`src/rtl/rm_pkg.sv`:
```
// Shared definitions for the random-modulo Benes key controllers.
//   rm_state_t   : key controller FSM encoding
//   RM_LFSR_TAPS : default Galois feedback mask for the key LFSR
//   RM_LFSR_SEED : default nonzero reset seed for the key LFSR
//   benes_cnt(n) : switch count of an n-wide Benes network, so a cache
//                  instantiation derives the control width from its width
package rm_pkg;

  typedef enum logic [1:0] {
    IDLE      = 2'd0,
    GEN       = 2'd1,
    WAIT_IDLE = 2'd2
  } rm_state_t;

  localparam logic [31:0] RM_LFSR_TAPS = 32'h8020_0003;
  localparam logic [31:0] RM_LFSR_SEED = 32'h0000_0001;

  // An n-wide Benes network has 2*log2(n)-1 columns of n/2 switches:
  // n*log2(n) - n/2 control bits.
  function automatic int benes_cnt(input int n);
    int lg;
    lg = 0;
    for (int v = n; v > 1; v = v / 2) lg++;
    return n * lg - n / 2;
  endfunction

endpackage

```
`src/rtl/rm_benes_key_ctrl_if.sv`:
```
// Handshake and key bus between a cache and its Benes key controller.
//   reseed_req   : level request for a new key, held until reseed_done
//   seed_load_en : load seed_i into the key LFSR (honoured when idle)
//   seed_i       : software seed
//   cache_idle   : no lookups in flight, key swap allowed this cycle
//   control_o    : active key driving the Benes control input
//   reseed_busy  : a key is being generated or is waiting to commit
//   reseed_done  : one-cycle pulse with the first cycle of the new key
//   epoch_o      : key epoch, bumps on each commit
// master = cache side, slave = key controller.
interface rm_benes_key_ctrl_if #(
  parameter int LFSR_W  = 32,
  parameter int CNT     = 20,
  parameter int EPOCH_W = 4
);
  logic               reseed_req;
  logic               seed_load_en;
  logic [LFSR_W-1:0]  seed_i;
  logic               cache_idle;
  logic [CNT-1:0]     control_o;
  logic               reseed_busy;
  logic               reseed_done;
  logic [EPOCH_W-1:0] epoch_o;

  modport master (
    output reseed_req, seed_load_en, seed_i, cache_idle,
    input  control_o, reseed_busy, reseed_done, epoch_o
  );

  modport slave (
    input  reseed_req, seed_load_en, seed_i, cache_idle,
    output control_o, reseed_busy, reseed_done, epoch_o
  );
endinterface

```
`src/rtl/rm_lfsr.sv`:
```
// Galois LFSR used as the key bit source for random-modulo key controllers.
//   clk, reset : clock and asynchronous active-high reset (state <= SEED)
//   load_en    : load load_val (a zero value is replaced by SEED so the
//                register can never lock up at zero); wins over step_en
//   load_val   : value to load
//   step_en    : advance one step
//   bit_o      : current output bit (state bit 0, taken before the step)
//   state_o    : full register contents
module rm_lfsr
  import rm_pkg::*;
#(
  parameter int                LFSR_W = 32,
  parameter logic [LFSR_W-1:0] TAPS   = LFSR_W'(RM_LFSR_TAPS),
  parameter logic [LFSR_W-1:0] SEED   = LFSR_W'(RM_LFSR_SEED)
) (
  input  logic              clk,
  input  logic              reset,
  input  logic              load_en,
  input  logic [LFSR_W-1:0] load_val,
  input  logic              step_en,
  output logic              bit_o,
  output logic [LFSR_W-1:0] state_o
);

  logic [LFSR_W-1:0] lfsr_q;

  always_ff @(posedge clk or posedge reset) begin
    if (reset) begin
      lfsr_q <= SEED;
    end else if (load_en) begin
      lfsr_q <= (load_val == '0) ? SEED : load_val;
    end else if (step_en) begin
      lfsr_q <= (lfsr_q >> 1) ^ (lfsr_q[0] ? TAPS : '0);
    end
  end

  assign bit_o   = lfsr_q[0];
  assign state_o = lfsr_q;

endmodule

```
`src/rtl/rm_benes_key_ctrl.sv`:
```
// Key controller for the L1 random-modulo Benes permutation network.
// Holds an active key (control_o) and a shadow key. A reseed request fills
// the shadow key from the LFSR one bit per cycle (first bit lands in bit 0),
// then waits for the cache to go idle and swaps the whole key in at once,
// bumping the epoch so the cache knows its contents used a stale mapping.
//   clk, reset : clock and asynchronous active-high reset (identity key)
//   bus        : slave side of rm_benes_key_ctrl_if
module rm_benes_key_ctrl
  import rm_pkg::*;
#(
  parameter int                N       = 8,
  parameter int                CNT     = benes_cnt(N),
  parameter int                LFSR_W  = 32,
  parameter logic [LFSR_W-1:0] TAPS    = LFSR_W'(RM_LFSR_TAPS),
  parameter logic [LFSR_W-1:0] SEED    = LFSR_W'(RM_LFSR_SEED),
  parameter int                EPOCH_W = 4
) (
  input  logic                clk,
  input  logic                reset,
  rm_benes_key_ctrl_if.slave  bus
);

  localparam int CNT_W = (CNT > 1) ? $clog2(CNT) : 1;
  localparam logic [CNT_W-1:0] LAST_BIT = CNT_W'(CNT - 1);

  rm_state_t          state;
  logic [CNT_W-1:0]   bit_cnt;
  logic [CNT-1:0]     shadow;
  logic [CNT-1:0]     control;
  logic [EPOCH_W-1:0] epoch;
  logic               done;

  logic               lfsr_bit;
  logic [LFSR_W-1:0]  unused_lfsr_state;
  logic [CNT:0]       shift_w;

  // Seed loads are only honoured while idle so a key in progress is never
  // disturbed; a load and a request in the same idle cycle both take effect,
  // and the first key bit then comes from the new seed.
  rm_lfsr #(
    .LFSR_W (LFSR_W),
    .TAPS   (TAPS),
    .SEED   (SEED)
  ) u_lfsr (
    .clk      (clk),
    .reset    (reset),
    .load_en  (bus.seed_load_en && (state == IDLE)),
    .load_val (bus.seed_i),
    .step_en  (state == GEN),
    .bit_o    (lfsr_bit),
    .state_o  (unused_lfsr_state)
  );

  // New bit enters at the top and the register shifts right, so after CNT
  // steps the first bit sits in shadow[0]. Written this way to stay legal
  // for CNT == 1.
  assign shift_w = {lfsr_bit, shadow};

  always_ff @(posedge clk or posedge reset) begin
    if (reset) begin
      state   <= IDLE;
      bit_cnt <= '0;
      shadow  <= '0;
      control <= '0;
      epoch   <= '0;
      done    <= 1'b0;
    end else begin
      done <= 1'b0;
      case (state)
        IDLE: begin
          // A request still high during the done pulse belongs to the key
          // just committed.
          if (bus.reseed_req && !done) begin
            state   <= GEN;
            bit_cnt <= '0;
          end
        end
        GEN: begin
          shadow  <= shift_w[CNT:1];
          bit_cnt <= bit_cnt + 1'b1;
          if (bit_cnt == LAST_BIT) state <= WAIT_IDLE;
        end
        WAIT_IDLE: begin
          if (bus.cache_idle) begin
            control <= shadow;
            epoch   <= epoch + 1'b1;
            done    <= 1'b1;
            state   <= IDLE;
          end
        end
        default: state <= IDLE;
      endcase
    end
  end

  assign bus.control_o   = control;
  assign bus.epoch_o     = epoch;
  assign bus.reseed_done = done;
  assign bus.reseed_busy = (state == GEN) || (state == WAIT_IDLE);

endmodule

```
`src/flat_wrapper.sv`:
```
// flat-port wrapper written by rule: the top's interface ports become plain ports
module rm_benes_key_ctrl_flat import rm_pkg::*;
#(
  parameter int                N       = 8,
  parameter int                CNT     = benes_cnt(N),
  parameter int                LFSR_W  = 32,
  parameter logic [LFSR_W-1:0] TAPS    = LFSR_W'(RM_LFSR_TAPS),
  parameter logic [LFSR_W-1:0] SEED    = LFSR_W'(RM_LFSR_SEED),
  parameter int                EPOCH_W = 4
)
  (clk, reset, bus_reseed_req, bus_seed_load_en, bus_seed_i, bus_cache_idle, bus_control_o, bus_reseed_busy, bus_reseed_done, bus_epoch_o);
  rm_benes_key_ctrl_if #(.LFSR_W(LFSR_W), .CNT(CNT), .EPOCH_W(EPOCH_W)) bus_i ();
  input  logic clk;
  input  logic reset;
  input wire logic [$bits(bus_i.reseed_req)-1:0] bus_reseed_req;
  input wire logic [$bits(bus_i.seed_load_en)-1:0] bus_seed_load_en;
  input wire logic [$bits(bus_i.seed_i)-1:0] bus_seed_i;
  input wire logic [$bits(bus_i.cache_idle)-1:0] bus_cache_idle;
  output wire logic [$bits(bus_i.control_o)-1:0] bus_control_o;
  output wire logic [$bits(bus_i.reseed_busy)-1:0] bus_reseed_busy;
  output wire logic [$bits(bus_i.reseed_done)-1:0] bus_reseed_done;
  output wire logic [$bits(bus_i.epoch_o)-1:0] bus_epoch_o;
  assign bus_i.reseed_req = bus_reseed_req;
  assign bus_i.seed_load_en = bus_seed_load_en;
  assign bus_i.seed_i = bus_seed_i;
  assign bus_i.cache_idle = bus_cache_idle;
  assign bus_control_o = bus_i.control_o;
  assign bus_reseed_busy = bus_i.reseed_busy;
  assign bus_reseed_done = bus_i.reseed_done;
  assign bus_epoch_o = bus_i.epoch_o;
  rm_benes_key_ctrl #(.N(N), .CNT(CNT), .LFSR_W(LFSR_W), .TAPS(TAPS), .SEED(SEED), .EPOCH_W(EPOCH_W)) u_core (.clk(clk), .reset(reset), .bus(bus_i));
endmodule
```
`config.mk`:
```
export PLATFORM = ihp-sg13g2
export DESIGN_NAME = rm_benes_key_ctrl_flat
export DESIGN_NICKNAME = d
export VERILOG_FILES = /design/src/rtl/rm_pkg.sv /design/src/rtl/rm_benes_key_ctrl_if.sv /design/src/rtl/rm_lfsr.sv /design/src/rtl/rm_benes_key_ctrl.sv /design/src/flat_wrapper.sv
export SDC_FILE = /design/constraint.sdc
export NUM_CORES = 1
export LEC_CHECK = 0
export BUFFER_PORTS_ARGS = -buffer_cell sg13g2_buf_2
export CORE_ASPECT_RATIO = 0.75
export CORE_MARGIN = 25
export CORE_UTILIZATION = 28
export DETAILED_ROUTE_END_ITERATION = 10
export GPL_ROUTABILITY_DRIVEN = 0
export PLACE_DENSITY = 0.56
export SYNTH_ARGS = -nofsm -noshare
export SYNTH_HDL_FRONTEND = slang
export SYNTH_SLANG_ARGS = --single-unit
export TNS_END_PERCENT = 1
```
`constraint.sdc`:
```
create_clock -name clk -period 2.49 [get_ports clk]
set_input_delay 0.1245 -clock clk [delete_from_list [all_inputs] [get_ports clk]]
set_output_delay 0.1245 -clock clk [all_outputs]
set_load 0.01 [all_outputs]
```
==> results of run 1 <==
-- how the worst max path moves through the flow --
stage | to | slack (ns) | cells after the start
after detailed placement | u_core.shadow[5] | 1.09 | 5
after global routing | bus_reseed_busy | 0.68 | 6
after global placement | u_core.shadow[1] | 1.18 | 5
final | bus_reseed_busy | 0.84 | 6
after CTS | bus_reseed_busy | 0.78 | 6
after floorplan | u_core.bit_cnt[0] | 0.70 | 1
-- metal layers --
metal   track usage, %  wire [um]  vias up
Metal1               -          -     1331
Metal2            10.2       6380     1139
Metal5               0         13        -
Metal4               0        157        4
Metal3            6.74       5560       32
-- stage by stage --
step / setup WS (ns) / power, W / util (%)
after floorplan: 0.703 / 0.00357 / -
after global placement: 1.18 / 0.00377 / 31.4
after detailed placement: 1.09 / 0.00381 / 31.4
after CTS: 0.784 / 0.00524 / 35.1
after global routing: 0.680 / 0.00547 / 35.1
final: 0.837 / 0.00519 / 35.1
-- cell families after synthesis --
kind of cell | Yosys count | share of synthesized area, %
AND/OR/NAND/NOR | 96 | 11.8
flip-flops | 84 | 62.7
multiplexers | 44 | 12.2
AO/OA/AOI/OAI | 42 | 6.73
buffers and inverters | 25 | 4.98
XOR/XNOR | 7 | 1.55
-- registers in the layout, summed over array words and instances (netlist names) --
register                flops
u_core.bus.epoch_o          4
u_core.shadow              20
u_core.bit_cnt              5
u_core.state                2
u_core.bus.control_o       20
u_core.u_lfsr.state_o      32
u_core.bus.reseed_done      1
-- worst max-delay path, stage by stage, from the launching register on --
cell and delay, ns:
sg13g2_dfrbpq_1 0.18, sg13g2_buf_1 0.14, sg13g2_nor2b_1 0.26, sg13g2_buf_1 0.22, sg13g2_buf_1 0.22, sg13g2_nand2b_1 0.12, sg13g2_buf_2 0.09
-- cells in the final DEF (no fill, tap or decap), drive strengths merged --
cell type    count
buf            114
dfrbpq          84
nand2           66
mux2            44
a22oi           34
inv             21
nor4             8
xnor2            7
o21ai            6
nor2             6
nand2b           4
nand4            4
nor2b            3
a21oi            2
nand3            2
dlygate4sd3      2
nor3             2
nand3b           1
-- synthesized netlist by cell type, types with 2 or more instances --
| library cell | count | area, um2 |
|---|---|---|
| sg13g2_dfrbpq_1 | 84 | 4120 |
| sg13g2_buf_1 | 3 | 21.8 |
| sg13g2_nor2_1 | 6 | 43.5 |
| sg13g2_nor2b_1 | 3 | 27.2 |
| sg13g2_mux2_1 | 44 | 798 |
| sg13g2_inv_1 | 8 | 43.5 |
| sg13g2_o21ai_1 | 6 | 54.4 |
| sg13g2_a21oi_1 | 2 | 18.1 |
| sg13g2_nand3_1 | 2 | 18.1 |
| sg13g2_nand2b_1 | 4 | 36.3 |
| sg13g2_xnor2_1 | 7 | 102 |
| sg13g2_buf_2 | 2 | 18.1 |
| sg13g2_nor4_1 | 8 | 87.1 |
| sg13g2_buf_4 | 3 | 43.5 |
| sg13g2_a22oi_1 | 34 | 369 |
| sg13g2_nand4_1 | 4 | 43.5 |
| sg13g2_buf_8 | 8 | 189 |
| sg13g2_nand2_1 | 65 | 472 |
-- layout make-up --
class | instances | area share, %
Clock inverter | 12 | 0.821
Multi-Input combinational cell | 189 | 26.6
Inverter | 9 | 0.684
Timing Repair Buffer | 99 | 10.7
Clock buffer | 17 | 9.42
Sequential cell | 84 | 51.7
-- timing repair --
action,CTS,global route
hold buffers,2,0
setup endpoints to repair,0,0
endpoints found under the hold margin,2,0
-- power groups by stage --
stage / clock, W / combinational [W] / sequential, W
after floorplan: 0 / 0.000778 / 0.00279
after global placement: 0 / 0.000929 / 0.00284
after detailed placement: 0 / 0.000960 / 0.00285
after CTS: 0.00144 / 0.000962 / 0.00284
after global routing: 0.00150 / 0.00108 / 0.00289
final: 0.00141 / 0.000950 / 0.00283
==> flow_summary.html, run 1 <==
<table>
<tr><th>Metric</th><th>Value</th></tr>
<tr><th colspan="2">Setup path</th></tr>
<tr><td>Cell depth of the worst flop-to-flop path</td><td>5</td></tr>
<tr><td>Flop-to-flop setup slack</td><td>approximately 1.1 ns</td></tr>
<tr><td>Kind of end point of the critical path</td><td>output port</td></tr>
<tr><td>R2r endpoint</td><td>u_core.shadow[0]</td></tr>
<tr><td>Worst Path Arrival</td><td>roughly 1.5 ns</td></tr>
<tr><td>Crit path kind</td><td>register to output port</td></tr>
<tr><td>Launching element of the worst setup path</td><td>u_core.state[1]</td></tr>
<tr><td>Type of origin of the critical path</td><td>register</td></tr>
<tr><td>Crit path max fanout</td><td>8</td></tr>
<tr><td>Critical Path RT</td><td>between 2 and 2.5 ns</td></tr>
<tr><td>R2r startpoint</td><td>u_core.state[1]</td></tr>
<tr><th colspan="2">CTS</th></tr>
<tr><td>Maximum clock insertion buffer count</td><td>2</td></tr>
<tr><td>Cell at the root of the clock tree</td><td>sg13g2_buf_8</td></tr>
<tr><td>Clock latency on the worst-skew pair</td><td>~0.29 ns</td></tr>
<tr><td>Inserted Clock Buffers</td><td>17</td></tr>
<tr><td># clock sinks</td><td>84</td></tr>
<tr><td>Clock slew seen by the registers of the worst setup and hold paths</td><td>roughly 0.030 ns</td></tr>
<tr><td>CTS H-tree lvls</td><td>4</td></tr>
<tr><td>Setup Fix Bufs, Post-CTS</td><td>0</td></tr>
<tr><td>CTS-repair resized insts</td><td>0</td></tr>
<tr><td>CTS tree</td><td>done</td></tr>
<tr><th colspan="2">Floorplan</th></tr>
<tr><td>IO Pins</td><td>63</td></tr>
<tr><td>Effective utilization at floorplan</td><td>29.0%</td></tr>
<tr><td>Die Footprint</td><td>41400 um2</td></tr>
<tr><td>Placement row count</td><td>34</td></tr>
<tr><td>Area of the core</td><td>about 23000 um2</td></tr>
<tr><td>Width of the die</td><td>227 um</td></tr>
<tr><td>Well Taps</td><td>0</td></tr>
<tr><td>Die boundary height</td><td>183 um</td></tr>
<tr><th colspan="2">Power and ir drop</th></tr>
<tr><td>Clock network power share</td><td>between 20% and 30%</td></tr>
<tr><td>Sequential Power Share</td><td>between 50 and 60%</td></tr>
<tr><td>Worst vdd rail ir drop</td><td>roughly 0.0057 V</td></tr>
<tr><td>Areal power density over the cells</td><td>between 600 and 700 nW/um2</td></tr>
<tr><td>Reported net switching power</td><td>~0.0011 W</td></tr>
<tr><td>Switching power as a share of total power</td><td>a little over a fifth</td></tr>
<tr><td>Proportion of power drawn by combinational gates</td><td>18.3%</td></tr>
<tr><td>Static leakage power</td><td>between 900 and 1000 nW</td></tr>
<tr><td>Power Internal</td><td>between 0.004 and 0.005 W</td></tr>
<tr><th colspan="2">Layout</th></tr>
<tr><td>Area of all sequential standard cells</td><td>4120 um2</td></tr>
<tr><td>Post-layout instance count excluding filler cells</td><td>410</td></tr>
<tr><td>Area of the multi-input gates</td><td>~2100 um2</td></tr>
<tr><td>Post-route design area</td><td>around 8000 um2</td></tr>
<tr><td>Fill cell total of the finished layout</td><td>between 1000 and 1500</td></tr>
<tr><td># diodes</td><td>0</td></tr>
<tr><td>Share of cells above drive strength 1</td><td>between 20% and 30%</td></tr>
<tr><td>Area delta synth-&gt;final</td><td>21.2%</td></tr>
<tr><td>Net count reported at finish</td><td>approximately 440</td></tr>
<tr><th colspan="2">Hold path</th></tr>
<tr><td>Tightest Hold Check Type</td><td>input pin to register</td></tr>
<tr><td>Worst hold path stage count</td><td>3</td></tr>
<tr><td>Hold path startpoint</td><td>bus_seed_i[0]</td></tr>
<tr><td>Endpoint with the worst hold slack</td><td>u_core.u_lfsr.state_o[0]</td></tr>
<tr><th colspan="2">Status</th></tr>
<tr><td>Status</td><td>complete, but fails checks</td></tr>
<tr><td>Violated checks</td><td>max-fanout violations</td></tr>
<tr><th colspan="2">STA</th></tr>
<tr><td>Final Slew Violations</td><td>0</td></tr>
<tr><td>Clock tree skew after final layout</td><td>between 0.006 and 0.007 ns</td></tr>
<tr><td>Share of the clock period used by the worst path after layout</td><td>roughly 66%</td></tr>
<tr><td>Hold Slack</td><td>0.0338 ns</td></tr>
<tr><td>Maximum clock frequency</td><td>around 0.6 GHz</td></tr>
<tr><td>Tightest Pin Transition</td><td>around 0.42 ns</td></tr>
<tr><td>Minimum clock period</td><td>around 1.7 ns</td></tr>
<tr><td>Total of endpoints with negative setup slack in the final report</td><td>0</td></tr>
<tr><td>Unrepaired setup endpoints after global routing</td><td>false</td></tr>
<tr><td>Number of max-fanout violations in the final report</td><td>1</td></tr>
<tr><td>Final setup TNS</td><td>0 ns</td></tr>
<tr><td>Slew HR</td><td>a little over four fifths</td></tr>
<tr><td>Final hold violation count</td><td>0</td></tr>
<tr><th colspan="2">Logic synthesis</th></tr>
<tr><td>Count of mapped cells out of synthesis</td><td>around 300</td></tr>
<tr><td>Top FF cell, synth</td><td>sg13g2_dfrbpq_1</td></tr>
<tr><td>Library cells used by synthesis</td><td>23</td></tr>
<tr><td>Synth Area per Inst</td><td>between 20 and 25 um2</td></tr>
<tr><td>Yosys warning count</td><td>1</td></tr>
<tr><td>Sequential element share of the synthesized area</td><td>62.7%</td></tr>
<tr><td>Cell area after synthesis</td><td>6560 um2</td></tr>
<tr><td>FF+latch count, synth</td><td>84</td></tr>
<tr><td>Syn_nets</td><td>about 340</td></tr>
<tr><th colspan="2">GRT</th></tr>
<tr><td>Via count of the first global-routing pass</td><td>roughly 2800</td></tr>
<tr><td>Maximum number of pins on one net before global-route repair</td><td>17</td></tr>
<tr><td>Aggregate global routing overflow</td><td>0</td></tr>
<tr><td>GRT Overall Usage</td><td>approximately 4.1%</td></tr>
<tr><td>First-pass GRT wire length</td><td>between 15000 and 20000 um</td></tr>
<tr><td>Antenna violations before repair</td><td>0</td></tr>
<tr><th colspan="2">Routing</th></tr>
<tr><td>Routed vias</td><td>about 2500</td></tr>
<tr><td>First-pass iteration count of the detailed router</td><td>4</td></tr>
<tr><td>Post-route antenna net violation count</td><td>0</td></tr>
<tr><td>DRT Wirelength</td><td>between 10000 and 15000 um</td></tr>
<tr><td>Wire per inst</td><td>between 20 and 30 um</td></tr>
<tr><td>Iteration-0 DRC Markers</td><td>between 150 and 200</td></tr>
<tr><td>DR vias/cell</td><td>roughly 6.1</td></tr>
<tr><td>Residual DRC</td><td>0</td></tr>
<tr><th colspan="2">Flow run</th></tr>
<tr><td>Number of maximum-capacitance constraint violations</td><td>0</td></tr>
<tr><th colspan="2">Placement</th></tr>
<tr><td>Total cell area at the placement stage</td><td>just over 7000 um2</td></tr>
<tr><td>Post-DP HPWL</td><td>~9400 um</td></tr>
<tr><td>Count of input and output buffers</td><td>62</td></tr>
<tr><td>Cell count after placement</td><td>379</td></tr>
</table>
Power figures use the tool's default switching activity.
==> run 2: changes to the inputs <==
==> constraint.sdc (replaced) <==
create_clock -name clk -period 1.7 [get_ports clk]
set_input_delay 0.085 -clock clk [delete_from_list [all_inputs] [get_ports clk]]
set_output_delay 0.085 -clock clk [all_outputs]
set_load 0.01 [all_outputs]
==> run 2 against run 1 <==
  * The flow still finishes with violations (max-fanout violations)
  * Clock skew grew 0.0012 ns
  * Total power increased by 49%
  * Global-route usage down 0.054 points
  * First-iteration DRC count shrank 20%
  * Critical path type unchanged
  * Critical endpoint unchanged
  * Largest cell class unchanged
  * Highest routed layer unchanged
==> flow_summary.html, run 2 (synthesis gave the netlist of run 1 again) <==
<table>
<tr><th>Metric</th><th>Value</th></tr>
<tr><th colspan="2">GRT</th></tr>
<tr><td>Via count of the first global-routing pass</td><td>2788 (was 2772)</td></tr>
<tr><td>Maximum number of pins on one net before global-route repair</td><td>17 (unchanged)</td></tr>
<tr><td>Antenna violations before repair</td><td>0 (unchanged)</td></tr>
<tr><td>First-pass GRT wire length</td><td>19200 um (was 19300 um)</td></tr>
<tr><td>Aggregate global routing overflow</td><td>0 (unchanged)</td></tr>
<tr><td>GRT Overall Usage</td><td>4.08% (was 4.14%)</td></tr>
<tr><th colspan="2">CTS</th></tr>
<tr><td>CTS H-tree lvls</td><td>4 (unchanged)</td></tr>
<tr><td>CTS-repair resized insts</td><td>0 (unchanged)</td></tr>
<tr><td>Cell at the root of the clock tree</td><td>sg13g2_buf_8 (unchanged)</td></tr>
<tr><td>Clock slew seen by the registers of the worst setup and hold paths</td><td>0.03 ns (about the same)</td></tr>
<tr><td>Maximum clock insertion buffer count</td><td>2 (unchanged)</td></tr>
<tr><td>Inserted Clock Buffers</td><td>17 (unchanged)</td></tr>
<tr><td>Setup Fix Bufs, Post-CTS</td><td>0 (unchanged)</td></tr>
<tr><td>CTS tree</td><td>done (unchanged)</td></tr>
<tr><td>Clock latency on the worst-skew pair</td><td>0.29 ns (about the same)</td></tr>
<tr><td># clock sinks</td><td>84 (unchanged)</td></tr>
<tr><th colspan="2">Routing</th></tr>
<tr><td>Routed vias</td><td>2528 (was 2506)</td></tr>
<tr><td>DRT Wirelength</td><td>12100 um (about the same)</td></tr>
<tr><td>Residual DRC</td><td>0 (unchanged)</td></tr>
<tr><td>Routed length on Metal2</td><td>6560 um (was 6380 um)</td></tr>
<tr><td>First-pass iteration count of the detailed router</td><td>4 (unchanged)</td></tr>
<tr><td>Metal3 routed WL</td><td>5450 um (was 5560 um)</td></tr>
<tr><td>Wire per inst</td><td>29.0 um (was 29.5 um)</td></tr>
<tr><td>DR vias/cell</td><td>6.05 (was 6.11)</td></tr>
<tr><td>Iteration-0 DRC Markers</td><td>133 (was 166)</td></tr>
<tr><td>Post-route antenna net violation count</td><td>0 (unchanged)</td></tr>
<tr><td>Metal4 Routed Length</td><td>84 um (was 157 um)</td></tr>
<tr><th colspan="2">Flow run</th></tr>
<tr><td>Number of maximum-capacitance constraint violations</td><td>0 (unchanged)</td></tr>
<tr><th colspan="2">STA</th></tr>
<tr><td>Final setup TNS</td><td>0 ns (unchanged)</td></tr>
<tr><td>Maximum clock frequency</td><td>approximately 0.7 GHz</td></tr>
<tr><td>Final Slew Violations</td><td>0 (unchanged)</td></tr>
<tr><td>Minimum clock period</td><td>1.39 ns</td></tr>
<tr><td>Final hold violation count</td><td>0 (unchanged)</td></tr>
<tr><td>Clock tree skew after final layout</td><td>0.00733 ns (was 0.00613 ns)</td></tr>
<tr><td>Share of the clock period used by the worst path after layout</td><td>just over 80%</td></tr>
<tr><td>Hold Slack</td><td>0.00579 ns (was 0.0338 ns)</td></tr>
<tr><td>Unrepaired setup endpoints after global routing</td><td>false (unchanged)</td></tr>
<tr><td>Number of max-fanout violations in the final report</td><td>1 (unchanged)</td></tr>
<tr><td>Total of endpoints with negative setup slack in the final report</td><td>0 (unchanged)</td></tr>
<tr><td>Tightest Pin Transition</td><td>0.449 ns (was 0.415 ns)</td></tr>
<tr><td>Slew HR</td><td>82.1% (was 83.4%)</td></tr>
<tr><th colspan="2">Layout</th></tr>
<tr><td>Net count reported at finish</td><td>445 (was 437)</td></tr>
<tr><td>Commonest non-fill, non-tap cell in the layout</td><td>sg13g2_dfrbpq_1 (unchanged)</td></tr>
<tr><td>Number of flip-flops in the largest register</td><td>32 (unchanged)</td></tr>
<tr><td>Share of cells above drive strength 1</td><td>21.5% (was 20.2%)</td></tr>
<tr><td>Area delta synth-&gt;final</td><td>23.8% (was 21.2%)</td></tr>
<tr><td>Highest-count cells in the layout ignoring fill and taps</td><td>sg13g2_dfrbpq_1 (84), sg13g2_nand2_1 (65), sg13g2_buf_2 (63) (unchanged)</td></tr>
<tr><td># diodes</td><td>0 (unchanged)</td></tr>
<tr><th colspan="2">Setup path</th></tr>
<tr><td>Kind of end point of the critical path</td><td>output port (unchanged)</td></tr>
<tr><td>Type of origin of the critical path</td><td>register (unchanged)</td></tr>
<tr><td>Crit path max fanout</td><td>8 (unchanged)</td></tr>
<tr><td>Cell depth of the worst flop-to-flop path</td><td>6 (was 5)</td></tr>
<tr><td>Crit path kind</td><td>register to output port (unchanged)</td></tr>
<tr><td>Critical Path RT</td><td>1.62 ns (was 2.37 ns)</td></tr>
<tr><td>Worst Path Arrival</td><td>1.31 ns (was 1.53 ns)</td></tr>
<tr><th colspan="2">Power and ir drop</th></tr>
<tr><td>Areal power density over the cells</td><td>951 nW/um2 (was 653 nW/um2)</td></tr>
<tr><td>Static leakage power</td><td>963 nW (was 971 nW)</td></tr>
<tr><td>Worst vdd rail ir drop</td><td>0.0147 V (was 0.00566 V)</td></tr>
<tr><th colspan="2">Placement</th></tr>
<tr><td>Post-DP HPWL</td><td>9490 um (was 9400 um)</td></tr>
<tr><td>Count of input and output buffers</td><td>62 (unchanged)</td></tr>
<tr><th colspan="2">Hold path</th></tr>
<tr><td>Worst hold path stage count</td><td>3 (unchanged)</td></tr>
<tr><td>Tightest Hold Check Type</td><td>input pin to register (unchanged)</td></tr>
<tr><th colspan="2">Floorplan</th></tr>
<tr><td>IO Pins</td><td>63 (unchanged)</td></tr>
<tr><td>Die Footprint</td><td>41400 um2 (unchanged)</td></tr>
<tr><td>Area of the core</td><td>22600 um2 (unchanged)</td></tr>
<tr><td>Width of the die</td><td>227 um (unchanged)</td></tr>
<tr><td>Effective utilization at floorplan</td><td>29.0% (unchanged)</td></tr>
<tr><td>Well Taps</td><td>0 (unchanged)</td></tr>
<tr><td>Placement row count</td><td>34 (unchanged)</td></tr>
<tr><td>Die boundary height</td><td>183 um (unchanged)</td></tr>
<tr><th colspan="2">Status</th></tr>
<tr><td>Status</td><td>complete, but fails checks (unchanged)</td></tr>
<tr><td>Violated checks</td><td>max-fanout violations (unchanged)</td></tr>
</table>
[run 2: per-stage QoR]
| step | cell area [um2] | utilization, % | setup slack, ns | power [W] | std cells |
|---|---|---|---|---|---|
| final | 8120 | 35.9 | 0.305 | 0.00772 | 418 |
| after global routing | 8120 | 35.9 | 0.176 | 0.00811 | 418 |
| after CTS | 8100 | 35.8 | 0.263 | 0.00779 | 417 |
| after detailed placement | 7190 | 31.8 | 0.491 | 0.00569 | 382 |
| after global placement | 7190 | 31.8 | 0.506 | 0.00564 | 382 |
| after floorplan | 6560 | - | 0.675 | 0.00522 | 298 |
[run 2: worst paths after layout]
check	startpoint	to	slack (ns)
worst min-delay path	bus_seed_i[0]	u_core.u_lfsr.state_o[0]	0.006
worst min register to register	u_core.bus.epoch_o[3]	u_core.bus.epoch_o[3]	0.28
worst max register to register	u_core.state[1]	u_core.u_lfsr.state_o[15]	0.47
max in group asynchronous	reset	u_core.u_lfsr.state_o[24]	1.09
worst max-delay path	u_core.state[0]	bus_reseed_busy	0.31
min in group asynchronous	reset	u_core.u_lfsr.state_o[18]	0.05
[run 2: area by class of cell]
| class | instances | area (um2) |
|---|---|---|
| Clock buffer | 17 | 749 |
| Multi-Input combinational cell | 189 | 2120 |
| Timing Repair Buffer | 107 | 1020 |
| Inverter | 9 | 56.2 |
| Sequential cell | 84 | 4120 |
| Clock inverter | 12 | 65.3 |
| Fill cell | 1429 | 14500 |
[run 2: routing by layer]
layer   part of all wire (%)  vias to the layer above  track usage, %
Metal1                     -                     1348               -
Metal2                    54                     1148            9.86
Metal3                    45                       28            6.76
Metal4                  0.69                        4          0.0317
Metal5                  0.12                        -               0
[run 2: worst max-delay path, stage by stage, from the launching register on]
cell and delay [ns]:
sg13g2_dfrbpq_1 0.22, sg13g2_nor2b_1 0.41, sg13g2_buf_1 0.19, sg13g2_nand2b_1 0.11, sg13g2_buf_2 0.10
[run 2: power by group]
group | internal (W) | switching, W
Sequential | 0.00381 | 0.000338
Clock | 0.00143 | 0.000632
Combinational | 0.000824 | 0.000690
Total | 0.00606 | 0.00166
[run 2: repair_timing]
item,CTS,global route
hold endpoints to repair,6,1
setup endpoints to repair,0,0
hold buffers,6,1
==> run 3: changes to the inputs <==
--- a/config.mk
+++ b/config.mk
@@ -5,6 +5,7 @@
 export SDC_FILE = /design/constraint.sdc
 export NUM_CORES = 1
 export LEC_CHECK = 0
+export ABC_AREA = 1
 export BUFFER_PORTS_ARGS = -buffer_cell sg13g2_buf_2
 export CORE_ASPECT_RATIO = 0.75
 export CORE_MARGIN = 25
==> constraint.sdc (replaced) <==
create_clock -name clk -period 1.5 [get_ports clk]
set_input_delay 0.075 -clock clk [delete_from_list [all_inputs] [get_ports clk]]
set_output_delay 0.075 -clock clk [all_outputs]
set_load 0.01 [all_outputs]
==> run 3 against run 2 <==
  * Sequential power is 8.9% higher
  * Synthesized cell count is 30% higher
  * Routed wire length is 12% higher
  * Sequential cell count stayed put
  * Core utilization is 1.9 points higher
  * Clock power is 14% higher
  * The run still ends with max-fanout violations unresolved
  * Sequential share of layout area is 2.7 points lower
  * Register-to-register slack worse by 0.20 ns
  * Global-route usage is 0.47 points higher
  * Largest cell class unchanged
  * Die area is 0.31% higher
==> flow_summary.html, run 3 <==
<table>
<tr><th>Metric</th><th>Value</th></tr>
<tr><th colspan="2">Routing</th></tr>
<tr><td>Post-route antenna net violation count</td><td>0 (unchanged)</td></tr>
<tr><td>Metal3 routed WL</td><td>5940 um (was 5450 um)</td></tr>
<tr><td>Wire per inst</td><td>25.7 um (was 29.0 um)</td></tr>
<tr><td>Residual DRC</td><td>0 (unchanged)</td></tr>
<tr><td>Metal4 Routed Length</td><td>232 um (was 84 um)</td></tr>
<tr><td>Iteration-0 DRC Markers</td><td>111 (was 133)</td></tr>
<tr><td>First-pass iteration count of the detailed router</td><td>6 (was 4)</td></tr>
<tr><td>Routed vias</td><td>2990 (was 2528)</td></tr>
<tr><td>Routed length on Metal2</td><td>7370 um (was 6560 um)</td></tr>
<tr><td>DRT Wirelength</td><td>13500 um (was 12100 um)</td></tr>
<tr><td>DR vias/cell</td><td>5.66 (was 6.05)</td></tr>
<tr><th colspan="2">Logic synthesis</th></tr>
<tr><td>FF+latch count, synth</td><td>84 (unchanged)</td></tr>
<tr><td>Syn_nets</td><td>423 (was 335)</td></tr>
<tr><td>Synth top area share</td><td>62.5% (was 62.7%)</td></tr>
<tr><td>Top post-synthesis cells by count</td><td>sg13g2_dfrbpq_1 (84), sg13g2_o21ai_1 (76), sg13g2_inv_1 (65) (was sg13g2_dfrbpq_1 (84), sg13g2_nand2_1 (65), sg13g2_mux2_1 (44))</td></tr>
<tr><td>Synth Area per Inst</td><td>17.1 um2 (was 22.0 um2)</td></tr>
<tr><td>Cell taking the most area after synthesis</td><td>sg13g2_dfrbpq_1 (unchanged)</td></tr>
<tr><td>Most numerous cell in the Yosys netlist</td><td>sg13g2_dfrbpq_1 (unchanged)</td></tr>
<tr><td>Library cells used by synthesis</td><td>21 (was 23)</td></tr>
<tr><td>Top FF cell, synth</td><td>sg13g2_dfrbpq_1 (unchanged)</td></tr>
<tr><td>Sequential element share of the synthesized area</td><td>62.5% (was 62.7%)</td></tr>
<tr><td>Yosys warning count</td><td>1 (unchanged)</td></tr>
<tr><td>Cell area after synthesis</td><td>6590 um2 (was 6560 um2)</td></tr>
<tr><td>Count of mapped cells out of synthesis</td><td>386 (was 298)</td></tr>
<tr><td>Biggest area contributors in the synthesized netlist</td><td>sg13g2_dfrbpq_1 (62%), sg13g2_o21ai_1 (10%), sg13g2_nand2_1 (5.9%) (was sg13g2_dfrbpq_1 (63%), sg13g2_mux2_1 (12%), sg13g2_nand2_1 (7.2%))</td></tr>
<tr><th colspan="2">CTS</th></tr>
<tr><td>CTS H-tree lvls</td><td>4 (unchanged)</td></tr>
<tr><td>Clock latency on the worst-skew pair</td><td>0.29 ns (about the same)</td></tr>
<tr><td># clock sinks</td><td>84 (unchanged)</td></tr>
<tr><td>Cell at the root of the clock tree</td><td>sg13g2_buf_8 (unchanged)</td></tr>
<tr><td>Clock slew seen by the registers of the worst setup and hold paths</td><td>0.03 ns (about the same)</td></tr>
<tr><td>CTS-repair resized insts</td><td>0 (unchanged)</td></tr>
<tr><td>Number of hold-repair buffers added at the cts stage</td><td>28 (was 6)</td></tr>
<tr><td>Inserted Clock Buffers</td><td>17 (unchanged)</td></tr>
<tr><td>Setup Fix Bufs, Post-CTS</td><td>0 (unchanged)</td></tr>
<tr><td>CTS tree</td><td>done (unchanged)</td></tr>
<tr><td>Maximum clock insertion buffer count</td><td>2 (unchanged)</td></tr>
<tr><th colspan="2">Floorplan</th></tr>
<tr><td>IO Pins</td><td>63 (unchanged)</td></tr>
<tr><td>Die boundary height</td><td>183 um (about the same)</td></tr>
<tr><td>Effective utilization at floorplan</td><td>29.0% (about the same)</td></tr>
<tr><td>Well Taps</td><td>0 (unchanged)</td></tr>
<tr><td>Width of the die</td><td>227 um (about the same)</td></tr>
<tr><td>Placement row count</td><td>34 (unchanged)</td></tr>
<tr><td>Area of the core</td><td>22700 um2 (was 22600 um2)</td></tr>
<tr><td>Die Footprint</td><td>41500 um2 (was 41400 um2)</td></tr>
<tr><th colspan="2">STA</th></tr>
<tr><td>Tightest Pin Transition</td><td>0.231 ns (was 0.449 ns)</td></tr>
<tr><td>Clock tree skew after final layout</td><td>0.00576 ns (was 0.00733 ns)</td></tr>
<tr><td>Final Slew Violations</td><td>0 (unchanged)</td></tr>
<tr><td>Final hold violation count</td><td>0 (unchanged)</td></tr>
<tr><td>Total of endpoints with negative setup slack in the final report</td><td>0 (unchanged)</td></tr>
<tr><td>Slew HR</td><td>90.8% (was 82.1%)</td></tr>
<tr><td>Final setup TNS</td><td>0 ns (unchanged)</td></tr>
<tr><td>Number of max-fanout violations in the final report</td><td>1 (unchanged)</td></tr>
<tr><td>Maximum clock frequency</td><td>0.815 GHz</td></tr>
<tr><td>Minimum clock period</td><td>between 1 and 1.5 ns</td></tr>
<tr><td>Hold Slack</td><td>0.0192 ns (was 0.00579 ns)</td></tr>
<tr><td>Share of the clock period used by the worst path after layout</td><td>around four fifths</td></tr>
<tr><td>Unrepaired setup endpoints after global routing</td><td>false (unchanged)</td></tr>
<tr><th colspan="2">Layout</th></tr>
<tr><td>Net count reported at finish</td><td>555 (was 445)</td></tr>
<tr><td>Post-layout instance count excluding filler cells</td><td>528 (was 418)</td></tr>
<tr><td>Number of flip-flops in the largest register</td><td>32 (unchanged)</td></tr>
<tr><td>Area of all sequential standard cells</td><td>4120 um2 (unchanged)</td></tr>
<tr><td>Share of cells above drive strength 1</td><td>18.8% (was 21.5%)</td></tr>
<tr><td>Commonest non-fill, non-tap cell in the layout</td><td>sg13g2_dfrbpq_1 (unchanged)</td></tr>
<tr><td>Fill cell total of the finished layout</td><td>1448 (was 1429)</td></tr>
<tr><td>Post-route design area</td><td>8580 um2 (was 8120 um2)</td></tr>
<tr><td># diodes</td><td>0 (unchanged)</td></tr>
<tr><td>Area of the multi-input gates</td><td>1950 um2 (was 2120 um2)</td></tr>
<tr><td>Area delta synth-&gt;final</td><td>30.2% (was 23.8%)</td></tr>
<tr><td>Highest-count cells in the layout ignoring fill and taps</td><td>sg13g2_dfrbpq_1 (84), sg13g2_inv_1 (76), sg13g2_o21ai_1 (76), sg13g2_buf_2 (76), sg13g2_nand2_1 (54) (was sg13g2_dfrbpq_1 (84), sg13g2_nand2_1 (65), sg13g2_buf_2 (63))</td></tr>
<tr><th colspan="2">Placement</th></tr>
<tr><td>Total cell area at the placement stage</td><td>7300 um2 (was 7190 um2)</td></tr>
<tr><td>Count of input and output buffers</td><td>62 (unchanged)</td></tr>
<tr><td>Post-DP HPWL</td><td>10300 um (was 9490 um)</td></tr>
<tr><td>Cell count after placement</td><td>471 (was 382)</td></tr>
<tr><th colspan="2">Status</th></tr>
<tr><td>Status</td><td>complete, but fails checks (unchanged)</td></tr>
<tr><td>Violated checks</td><td>max-fanout violations (unchanged)</td></tr>
<tr><th colspan="2">Setup path</th></tr>
<tr><td>Launching element of the worst setup path</td><td>u_core.state[0] (unchanged)</td></tr>
<tr><td>R2r startpoint</td><td>u_core.state[0] (was u_core.state[1])</td></tr>
<tr><td>Kind of end point of the critical path</td><td>register (was output port)</td></tr>
<tr><td>Cell type group with the largest total delay on the critical path</td><td>buffers and inverters (was simple AND/OR/NAND/NOR gates)</td></tr>
<tr><td>Crit path max fanout</td><td>7 (was 8)</td></tr>
<tr><td>Worst Path Buf+Inv</td><td>4 (was 2)</td></tr>
<tr><td>Master of the slowest instance on the critical path</td><td>sg13g2_dfrbpq_1 (was sg13g2_nor2b_1)</td></tr>
<tr><td>Cell depth of the worst flop-to-flop path</td><td>7 (was 6)</td></tr>
<tr><td>Crit path kind</td><td>register to register (was register to output port)</td></tr>
<tr><td>Cells along the critical path</td><td>inv_1 -&gt; nor2_2 -&gt; buf_1 -&gt; buf_2 -&gt; buf_1 -&gt; nand2_1 -&gt; o21ai_1 (was nor2b_1 -&gt; buf_1 -&gt; nand2b_1 -&gt; buf_2)</td></tr>
<tr><td>Critical Path RT</td><td>1.66 ns (was 1.62 ns)</td></tr>
<tr><td>R2r endpoint</td><td>u_core.shadow[9] (was u_core.u_lfsr.state_o[15])</td></tr>
<tr><td>Flop-to-flop setup slack</td><td>0.27 ns (was 0.47 ns)</td></tr>
<tr><td>Worst Path Arrival</td><td>1.38 ns (was 1.31 ns)</td></tr>
<tr><td>CP peak stage delay</td><td>0.23 ns (was 0.41 ns)</td></tr>
<tr><td>Type of origin of the critical path</td><td>register (unchanged)</td></tr>
<tr><td>Most repeated library cell on the critical path</td><td>sg13g2_buf_1</td></tr>
<tr><th colspan="2">Power and ir drop</th></tr>
<tr><td>Power Internal</td><td>0.00649 W (was 0.00606 W)</td></tr>
<tr><td>Sequential Power Share</td><td>53.6% (was 53.7%)</td></tr>
<tr><td>Proportion of power drawn by combinational gates</td><td>18.5% (was 19.6%)</td></tr>
<tr><td>Areal power density over the cells</td><td>982 nW/um2 (was 951 nW/um2)</td></tr>
<tr><td>Switching power as a share of total power</td><td>22.9% (was 21.5%)</td></tr>
<tr><td>Static leakage power</td><td>935 nW (was 963 nW)</td></tr>
<tr><td>Clock network power share</td><td>27.8% (was 26.7%)</td></tr>
<tr><td>Worst vdd rail ir drop</td><td>0.0123 V (was 0.0147 V)</td></tr>
<tr><td>Reported net switching power</td><td>0.00193 W (was 0.00166 W)</td></tr>
<tr><td>Power after layout</td><td>0.00842 W (was 0.00772 W)</td></tr>
<tr><th colspan="2">GRT</th></tr>
<tr><td>GRT Overall Usage</td><td>4.56% (was 4.08%)</td></tr>
<tr><td>Maximum number of pins on one net before global-route repair</td><td>17 (unchanged)</td></tr>
<tr><td>Aggregate global routing overflow</td><td>0 (unchanged)</td></tr>
<tr><td>First-pass GRT wire length</td><td>21500 um (was 19200 um)</td></tr>
<tr><td>Antenna violations before repair</td><td>0 (unchanged)</td></tr>
<tr><td>Via count of the first global-routing pass</td><td>3304 (was 2788)</td></tr>
<tr><th colspan="2">Flow run</th></tr>
<tr><td>Number of maximum-capacitance constraint violations</td><td>0 (unchanged)</td></tr>
<tr><th colspan="2">Hold path</th></tr>
<tr><td>Hold path startpoint</td><td>bus_seed_i[13] (was bus_seed_i[0])</td></tr>
<tr><td>Worst hold path stage count</td><td>3 (unchanged)</td></tr>
<tr><td>Endpoint with the worst hold slack</td><td>u_core.u_lfsr.state_o[13] (was u_core.u_lfsr.state_o[0])</td></tr>
<tr><td>Tightest Hold Check Type</td><td>input pin to register (unchanged)</td></tr>
</table>
run 3: cell count changes after synthesis, sizes merged, moves of 2 or more:
cell,previous run,this run
o21ai,6,76
inv,9,65
mux2,44,0
nor2,6,29
nand2,66,56
nor4,8,0
a21oi,2,8
a22oi,34,30
nand4,4,0
xnor2,7,4
a21o,0,2
buf,16,18
xor2,0,2
run 3: area by class of cell:
type | count | share of cell area (%)
Sequential cell | 84 | 48.0
Inverter | 65 | 4.15
Multi-Input combinational cell | 219 | 22.7
Clock buffer | 17 | 8.74
Timing Repair Buffer | 131 | 15.7
Clock inverter | 12 | 0.762
run 3: how the worst max path moves through the flow:
| stage | end | slack [ns] | cells after the start |
|---|---|---|---|
| floorplan | u_core.bit_cnt[0] | 0.49 | 1 |
| global placement | u_core.shadow[3] | 0.34 | 7 |
| detailed placement | u_core.shadow[11] | 0.30 | 7 |
| CTS | bus_reseed_busy | 0.27 | 6 |
| global route | u_core.shadow[9] | 0.16 | 7 |
| finish | u_core.shadow[9] | 0.27 | 7 |
run 3: power by group through the flow:
| stage | registers (W) | clock network, W | logic [W] |
|---|---|---|---|
| finish | 0.00452 | 0.00234 | 0.00156 |
| global route | 0.00460 | 0.00246 | 0.00179 |
| CTS | 0.00453 | 0.00238 | 0.00157 |
| detailed placement | 0.00455 | 0 | 0.00151 |
| global placement | 0.00454 | 0 | 0.00147 |
| floorplan | 0.00448 | 0 | 0.00107 |
run 3: layer usage:
layer	vias to the layer above	GRT usage [%]	share of wire [%]
Metal2	1346	11.5	54
Metal5	-	0	0
Metal4	0	0	1.7
Metal1	1600	-	-
Metal3	44	7.21	44
run 3: cells by family after synthesis:
logic type	Yosys count	share of synthesized area, %
AO/OA/AOI/OAI	116	16.9
XOR/XNOR	6	1.32
buffers and inverters	83	7.96
AND/OR/NAND/NOR	97	11.3
flip-flops	84	62.5
run 3: through the flow:
stage                     util (%)  setup WS [ns]
after floorplan                  -          0.485
after CTS                     37.8          0.271
after global placement        32.2          0.338
after detailed placement      32.2          0.305
final                         37.8          0.273
after global routing          37.8          0.162
run 3: tightest hold or removal path, delay by kind of cell:
| kind | cells | cell delay, ns |
|---|---|---|
| compound gates | 2 | 0.10 |
| buf+inv | 1 | 0.07 |
